`src/rtl/fetch_pkg.sv`:
```
// Shared widths, FSM state type and the prefetch entry layout for the fetch stage.
package fetch_pkg;

  localparam int XLEN   = 64;
  localparam int INST_W = 32;

  localparam logic [INST_W-1:0] NOP_INST = 32'h00000013;

  typedef enum logic {
    FETCH,
    FAULT
  } fetchState_t;

  typedef struct packed {
    logic [XLEN-1:0]   pc;
    logic [INST_W-1:0] inst;
  } fetch_entry_t;

  // A fetch address is unusable if it is not word aligned or lies past the memory.
  function automatic logic badTarget(input logic [XLEN-1:0] addr,
                                     input logic [XLEN-1:0] limit);
    return (addr[1:0] != 2'b00) || (addr >= limit);
  endfunction

endpackage

```
`src/rtl/fetch_fifo.sv`:
```
// Small prefetch buffer between the PC sequencer and decode; head reads as zero when empty.
module fetch_fifo
  import fetch_pkg::*;
#(
  parameter int DEPTH = 2
) (
  input  logic         clk,
  input  logic         rst_n,
  input  logic         i_push,
  input  logic         i_pop,
  input  logic         i_flush,
  input  fetch_entry_t i_data,
  output fetch_entry_t o_head,
  output logic         o_valid,
  output logic         o_full
);

  localparam int AW = (DEPTH > 1) ? $clog2(DEPTH) : 1;

  fetch_entry_t   r_mem [DEPTH];
  logic [AW-1:0]  r_rdPtr;
  logic [AW-1:0]  r_wrPtr;
  logic [AW:0]    r_count;

  always_ff @(posedge clk) begin
    if (i_push) begin
      r_mem[r_wrPtr] <= i_data;
    end
  end

  // Flush shares the reset path so a redirect empties the buffer in one edge.
  always_ff @(posedge clk) begin
    if (!rst_n || i_flush) begin
      r_rdPtr <= '0;
      r_wrPtr <= '0;
      r_count <= '0;
    end else begin
      if (i_push) begin
        r_wrPtr <= r_wrPtr + 1'b1;
      end
      if (i_pop) begin
        r_rdPtr <= r_rdPtr + 1'b1;
      end
      r_count <= r_count + (AW+1)'(i_push) - (AW+1)'(i_pop);
    end
  end

  assign o_valid = (r_count != '0);
  assign o_full  = (r_count == (AW+1)'(DEPTH));
  assign o_head  = o_valid ? r_mem[r_rdPtr] : '0;

endmodule

```
`src/rtl/fetch_ctrl.sv`:
```
// Instruction-fetch sequencer: owns the PC, fills the prefetch FIFO and tracks fetch faults.
module fetch_ctrl
  import fetch_pkg::*;
#(
  parameter logic [XLEN-1:0] RESET_PC   = '0,
  parameter int              IMEM_WORDS = 128,
  parameter int              FIFO_DEPTH = 2
) (
  input  logic              clk,
  input  logic              rst_n,
  output logic [XLEN-1:0]   imem_pc,
  input  logic [INST_W-1:0] imem_instruction,
  input  logic              redirect_valid,
  input  logic [XLEN-1:0]   redirect_pc,
  output logic              if_valid,
  input  logic              if_ready,
  output logic [XLEN-1:0]   if_pc,
  output logic [INST_W-1:0] if_instruction,
  output logic              fault,
  output logic [XLEN-1:0]   fault_pc
);

  localparam logic [XLEN-1:0] LIMIT = XLEN'(IMEM_WORDS * 4);

  fetchState_t     r_state, w_stateNext;
  logic [XLEN-1:0] r_pc, w_pcNext;
  logic            r_fault, w_faultNext;
  logic [XLEN-1:0] r_faultPc, w_faultPcNext;

  logic            w_push;
  logic            w_pop;
  logic            w_flush;
  logic            w_full;
  fetch_entry_t    w_pushData;
  fetch_entry_t    w_head;

  assign w_pop = if_valid && if_ready;

  always_comb begin
    w_stateNext   = r_state;
    w_pcNext      = r_pc;
    w_faultNext   = r_fault;
    w_faultPcNext = r_faultPc;
    w_push        = 1'b0;
    w_flush       = 1'b0;
    if (redirect_valid) begin
      w_flush = 1'b1;
      if (badTarget(redirect_pc, LIMIT)) begin
        w_stateNext   = FAULT;
        w_faultNext   = 1'b1;
        w_faultPcNext = redirect_pc;
      end else begin
        w_stateNext = FETCH;
        w_pcNext    = redirect_pc;
        w_faultNext = 1'b0;
      end
    end else begin
      case (r_state)
        FETCH: begin
          if (badTarget(r_pc, LIMIT)) begin
            w_stateNext   = FAULT;
            w_faultNext   = 1'b1;
            w_faultPcNext = r_pc;
          end else if (!w_full || w_pop) begin
            w_push   = 1'b1;
            w_pcNext = r_pc + XLEN'(4);
          end
        end
        FAULT: begin
          w_stateNext = FAULT;
        end
        default: begin
          w_stateNext = FETCH;
        end
      endcase
    end
  end

  always_ff @(posedge clk) begin
    if (!rst_n) begin
      r_state   <= FETCH;
      r_pc      <= RESET_PC;
      r_fault   <= 1'b0;
      r_faultPc <= '0;
    end else begin
      r_state   <= w_stateNext;
      r_pc      <= w_pcNext;
      r_fault   <= w_faultNext;
      r_faultPc <= w_faultPcNext;
    end
  end

  assign w_pushData.pc   = r_pc;
  assign w_pushData.inst = imem_instruction;

  fetch_fifo #(
    .DEPTH(FIFO_DEPTH)
  ) u_fifo (
    .clk    (clk),
    .rst_n  (rst_n),
    .i_push (w_push),
    .i_pop  (w_pop),
    .i_flush(w_flush),
    .i_data (w_pushData),
    .o_head (w_head),
    .o_valid(if_valid),
    .o_full (w_full)
  );

  assign imem_pc        = r_pc;
  assign if_pc          = w_head.pc;
  assign if_instruction = w_head.inst;
  assign fault          = r_fault;
  assign fault_pc       = r_faultPc;

endmodule
```
`config.mk`:
```
export PLATFORM = ihp-sg13g2
export DESIGN_NAME = fetch_ctrl
export DESIGN_NICKNAME = d
export VERILOG_FILES = /design/src/rtl/fetch_pkg.sv /design/src/rtl/fetch_fifo.sv /design/src/rtl/fetch_ctrl.sv
export SDC_FILE = /design/constraint.sdc
export NUM_CORES = 1
export LEC_CHECK = 0
export BUFFER_PORTS_ARGS = -buffer_cell sg13g2_buf_2
export CORE_UTILIZATION = 50
export DETAILED_ROUTE_END_ITERATION = 16
export GPL_TIMING_DRIVEN = 0
export PLACE_DENSITY = 0.75
export SYNTH_ARGS = -nofsm -noshare
export SYNTH_HDL_FRONTEND = slang
export SYNTH_SLANG_ARGS = --single-unit
```
`constraint.sdc`:
```
create_clock -name clk -period 2.05 [get_ports clk]
set_input_delay 0.1025 -clock clk [delete_from_list [all_inputs] [get_ports clk]]
set_output_delay 0.1025 -clock clk [all_outputs]
set_load 0.02 [all_outputs]
```
==> results of run 1 <==
state kept, by name (all words and copies together) (netlist names), named ones only:
register,cells
u_fifo.r_rdPtr,1
fault,1
u_fifo.r_mem,192
r_state,1
fault_pc,64
imem_pc,64
u_fifo.r_count,2
u_fifo.r_wrPtr,1
per-stage QoR:
| stage | utilization (%) | TNS, ns |
|---|---|---|
| after floorplan | - | 0 |
| after global placement | 60.7 | 0 |
| after detailed placement | 62.0 | -53.25 |
| after CTS | 67.6 | 0 |
| after global routing | 67.8 | 0 |
| final | 67.8 | 0 |
logic make-up (layout without fill, tap and decap cells):
kind of cell,after synthesis,after routing
flip-flops,327,327
AO/OA/AOI/OAI,198,198
multiplexers,80,80
other,1,327
XOR/XNOR,1,1
buffers and inverters,128,644
AND/OR/NAND/NOR,732,732
critical path, cell delays in order (launching register included):
cell      delay, ns
dfrbpq_2       0.21
nor4_2         0.17
and4_1         0.23
and4_2         0.20
a21oi_1        0.08
buf_4          0.10
buf_4          0.10
nor4_2         0.15
buf_8          0.15
buf_16         0.09
buf_2          0.16
mux2_1         0.19
power breakdown:
part | internal, uW | switching, uW | total, uW
Sequential | 9340 | 184 | 9530
Clock | 3710 | 1900 | 5610
Combinational | 674 | 737 | 1410
Total | 13700 | 2820 | 16500
placed cells by master (no fill, tap or decap), drive strengths merged:
| cell | n |
|---|---|
| dlygate4sd3 | 32 |
| nor4 | 38 |
| nor3 | 68 |
| and4 | 4 |
| nand3 | 11 |
| nor2b | 118 |
| a21o | 1 |
| or4 | 8 |
| a221oi | 6 |
| nand2b | 105 |
| mux2 | 80 |
| a21oi | 171 |
| or3 | 1 |
| inv | 17 |
| o21ai | 18 |
| tiehi | 327 |
| a22oi | 2 |
| and2 | 168 |
| nand4 | 11 |
| nor2 | 70 |
| xnor2 | 1 |
| nand2 | 128 |
| dfrbpq | 327 |
| and3 | 2 |
| buf | 595 |
final cells by class:
cell class,instances,area (um^2)
multi-input combinational,1011,9890
buffer,111,1380
clock buffer,57,2390
tie,327,2370
inverter,16,87.1
sequential,327,16000
timing repair buffer,459,4290
clock inverter,1,5.44
fill,2541,17300
metal layers:
metal | track usage, % | wire length [um] | part of all wire [%]
Metal3 | 18.3 | 29100 | 43
Metal4 | 0.595 | 3000 | 4.4
Metal5 | 0 | 32 | 0.047
Metal2 | 30.1 | 35500 | 53
worst paths after layout:
kind,start,to,slack [ns],depth (start not counted)
hold / removal,redirect_pc[22],imem_pc[22],0.05,3
setup / recovery,imem_pc[13],u_fifo.r_mem[1][15],0.1,11
setup reg to reg,imem_pc[13],u_fifo.r_mem[1][15],0.1,11
hold reg to reg,u_fifo.r_mem[0][68],u_fifo.r_mem[0][68],0.27,1
repair_timing:
action	in CTS	in global routing
setup endpoints to repair	225	198
endpoints found under the hold margin	64	0
setup buffers	5	1
hold buffers	32	0
pin swaps	6	6
resized for setup	28	18
==> flow_summary.ini, run 1 <==
[outcome]
status = finished clean

[setup_path]
worstPathRequired_ns = 2.25
cp-end-kind = flip-flop
crit_arrival_ns = 2.15
worstSetupPathType = reg -> reg
critPathMaxFanout = 8
cp-start-kind = flip-flop

[clocking]
cts.htree.levels = 3
clk_latency_ns = 0.32
cts.path.max_buffers = 3
clock_sinks = 327
cts_tree = built
clkTransAtPathRegs_ns = 0.03
cts_buffers = 50
root_buffer = buf_8

[detailed_routing]
drc = 0
vias = 12800
routed_wl_um = 67600
ant_nets = 0
drt_iter0_markers = 622
via_per_inst = 5.55
wire_per_inst_um = 29.3
drt_pre_antenna_iters = 4

[synth]
ys_top_cells_by_area = dfrbpq_1, a21oi_1, and2_1
ys_warn_count = 1
synth_seq_area_share_pct = 58.6
synthMuxAreaShare_pct = 5.31
synthXorXnorAreaFrac_pct = 0.0531
avgSynthCellArea_um2 = 18.6
synth_simple_gate_area_share_pct = 23.9
synthFlopType = dfrbpq_1
synth_cells = 1467
synth.most_common_cell = dfrbpq_1
synth_seq_cells = 327
netlist_area_mm2 = 0.0273
ys_types = 30
yosysTopAreaCell = dfrbpq_1
ys_top_cells_by_count = dfrbpq_1, a21oi_1, and2_1, nand2_1, nor2b_1
yosysTopAreaCellShare_pct = 58.6
synth_compound_gate_area_share_pct = 6.74
synth_comb_area_leader = simple AND/OR/NAND/NOR gates

[floorplanning]
core_area_mm2 = 0.0538
start_util_pct = 50.8
dieArea_mm2 = 0.0723
ioPinCount = 326
die_h_um = 269
well_tap_count = 0
die-width_um = 269
num_rows = 61

[global_route]
antenna_found_initial = 0
grt_pass1_vias = 13300
grt_use_total_pct = 11.9
gr-total-overflow = 0
grt_pass1_wl_um = 99200
grt_max_degree = 9

[placed_design]
port_buffers = 322
hpwl_um = 54400
dpl_worst_slack_ns = -0.571
placed_cells = 2214
dpl_cell_area_mm2 = 0.0333
globalplace.congestion = 0.592

[sta]
worst_pin_slew_ns = 0.415
fin_crit_sh_pct = 95.2
rsz0062_at_grt = false
setup_slack_ns = 0.0983
finalClockSkew_ns = 0.0138
fmax_mhz = 512
period_needed_ns = 1.95
drv_slew = 0
setup_viol = 0
drv_fanout = 0
slew_headroom_pct = 83.4
whs_ns = 0.0461
finalHoldViolations = 0

[run]
max_cap_viol_count = 0

[power_and_ir_drop]
power_leakage_uw = 1.34
p_total_uw = 16500
ir_drop_uv = 13300
p_per_area_mw_per_mm2 = 454

[final_layout]
antenna_cells = 0
fin_cells = 2309
fin_area_mm2 = 0.0364
drive_gt1_share_pct = 20.1
area_growth_pct = 33.3
nNetsFinal = 2403

[worst_hold_path]
hp-class = in -> reg
Power figures use the tool's default switching activity.
==> run 2: changes to the inputs <==
BUFFER_PORTS_ARGS = unset   (was -buffer_cell sg13g2_buf_2)
CORE_UTILIZATION = 60   (was 50)
DONT_BUFFER_PORTS = 1   (was unset)
PLACE_DENSITY = 0.8   (was 0.75)
SETUP_SLACK_MARGIN = 0.2   (was unset)
==> run 2 against run 1 <==
Against the previous run: die area down 15%; fmax down 2.2%; design area increased by 1.4%; worst hold slack lost 0.016 ns; first-iteration DRC count increased by 51%; clock power is essentially flat; sequential share of layout area is 0.51 points lower; global-route usage increased by 1.7 points.
==> flow_summary.ini, run 2 (synthesis gave the netlist of run 1 again) <==
[outcome]
status = finished clean

[sta]
worst_pin_slew_ns = 0.455
setup_viol = 0
drv_slew = 0
fmax_mhz = 501
rsz0062_at_grt = true
drv_fanout = 0
period_needed_ns = 2.00
fin_crit_sh_pct = 97.3
finalHoldViolations = 0
finalClockSkew_ns = 0.0121
slew_headroom_pct = 81.9

[setup_path]
reg2reg_setup_slack_ns = 0.05
path_buf_inv = 7
crit_arrival_ns = 2.19
r2r-end = u_fifo.r_mem[1][16]
slowest_stage = dfrbpq_2
cp-start-kind = flip-flop
critPathMaxFanout = 5
cp-end-kind = flip-flop
rr_startpoint = imem_pc[13]
path_delay_family = simple AND/OR/NAND/NOR gates
slowest_delay_ns = 0.24
rr_worst_depth = 13
worstSetupPathType = reg -> reg
cp_cell_sequence = nor4_2 > and4_1 > and4_1 > buf_8 > a21oi_2 > buf_8 > buf_16 > nor4_2 > buf_8 > buf_16 > buf_16 > buf_1 > mux2_1
worstPathRequired_ns = 2.25

[floorplanning]
num_rows = 56
core_area_mm2 = 0.0451
die_h_um = 248
die-width_um = 248
start_util_pct = 60.6
well_tap_count = 0
dieArea_mm2 = 0.0617
ioPinCount = 326

[final_layout]
final_cell_mix = tiehi, dfrbpq_1, and2_1, a21oi_1, buf_1
fin_area_mm2 = 0.0370
fin_cells = 2046
top_register = u_fifo.r_mem
antenna_cells = 0
nNetsFinal = 2140
largest_reg_flops = 192
drive_gt1_share_pct = 17.0
layout_commonest_cell = tiehi
area_growth_pct = 35.2

[clocking]
clk_latency_ns = 0.32
cts.path.max_buffers = 3
root_buffer = buf_8
cts.htree.levels = 3
clock_sinks = 327
cts_buffers = 50
clkTransAtPathRegs_ns = 0.03
cts_tree = built

[detailed_routing]
ant_nets = 0
drc = 0
drt_iter0_markers = 938
vias = 12700
wire_per_inst_um = 34.6
via_per_inst = 6.19
drt_pre_antenna_iters = 5
wl_metal4_um = 4170
wl_metal2_um = 37000
dr_wl_metal3_um = 29500
routed_wl_um = 70700

[power_and_ir_drop]
switching_share_pct = 17.2
ir_drop_uv = 4800
comb_power_share_pct = 9.8
pwr-share-seq_pct = 57.2
p_per_area_mw_per_mm2 = 457
power_frac_clock_pct = 33.0
power_leakage_uw = 0.883
power.switching_uw = 2920
p_total_uw = 16900
internal_power_uw = 14000

[global_route]
grt_pass1_vias = 11900
antenna_found_initial = 0
gr-total-overflow = 0
grt_use_total_pct = 13.7
grt_max_degree = 9
grt_pass1_wl_um = 95800

[placed_design]
hpwl_um = 49700
globalplace.congestion = 0.656
dpl_cell_area_mm2 = 0.0304
placed_cells = 1892
port_buffers = 0

[worst_hold_path]
hold_start = redirect_pc[2]
hp-class = in -> reg
whs_endpoint = imem_pc[2]
worstHoldPathCells = 3

[run]
max_cap_viol_count = 0
## run 2: worst max-delay path by stage
| stage | start | cells past startpoint | end | slack, ns |
|---|---|---|---|---|
| 3_5_place_dp | redirect_pc[28] | 13 | u_fifo.r_mem[1][84] | -0.82 |
| 4_1_cts | imem_pc[28] | 13 | u_fifo.r_mem[1][18] | 0.11 |
| 3_3_place_gp | redirect_pc[28] | 9 | u_fifo.r_mem[0][0] | -0.10 |
| 2_1_floorplan | imem_pc[62] | 10 | u_fifo.r_mem[0][39] | 0.40 |
| 5_1_grt | imem_pc[9] | 13 | u_fifo.r_mem[1][16] | -0.02 |
| 6_report | imem_pc[13] | 13 | u_fifo.r_mem[1][16] | 0.05 |
## run 2: cell type report
class,instances,area (um^2)
buffer,112,1960
sequential,327,16100
fill,1432,8140
clock inverter,1,5.44
timing repair buffer,195,3640
tie,327,2370
multi-input combinational,1011,10400
clock buffer,57,2390
inverter,16,87.1
## run 2: layer usage
metal,GRT usage [%],vias up,share of wire (%)
Metal5,0,-,0.052
Metal2,34.4,6058,52
Metal4,0.859,4,5.9
Metal3,21.0,592,42
Metal1,-,6014,-
## run 2: worst register-to-register path: stages, from the launching register on
cell and delay, ns:
dfrbpq_2 0.24, nor4_2 0.17, and4_1 0.21, and4_1 0.21
buf_8 0.10, a21oi_2 0.07, buf_8 0.11, buf_16 0.07
nor4_2 0.14, buf_8 0.14, buf_16 0.09, buf_16 0.07
buf_1 0.08, mux2_1 0.17
## run 2: what timing repair did
action                                 4_1_cts  5_1_grt
pin swaps                                   10       19
hold buffers                                37        1
endpoints found under the hold margin       72        2
setup buffers                               29       29
resized for setup                          150      243
setup endpoints to repair                  323      364
## run 2: power groups by stage
stage	Combinational [uW]	Sequential [uW]	Clock, uW
floorplan	792	9620	0
finish	1650	9670	5590
global placement	934	9690	0
global route	1760	9710	5800
detailed placement	1020	9720	0
CTS	1210	9650	5580
## run 2: through the flow
step / hold WS [ns] / setup TNS [ns] / util (%) / setup slack (ns)
2_1_floorplan: 0.232 / 0 / - / 0.404
3_3_place_gp: 0.233 / -11.04 / 65.8 / -0.102
3_5_place_dp: 0.233 / -111.97 / 67.4 / -0.820
4_1_cts: -0.105 / 0 / 77.2 / 0.111
5_1_grt: 0.00449 / -0.0222 / 81.9 / -0.0222
6_report: 0.0300 / 0 / 81.9 / 0.0545
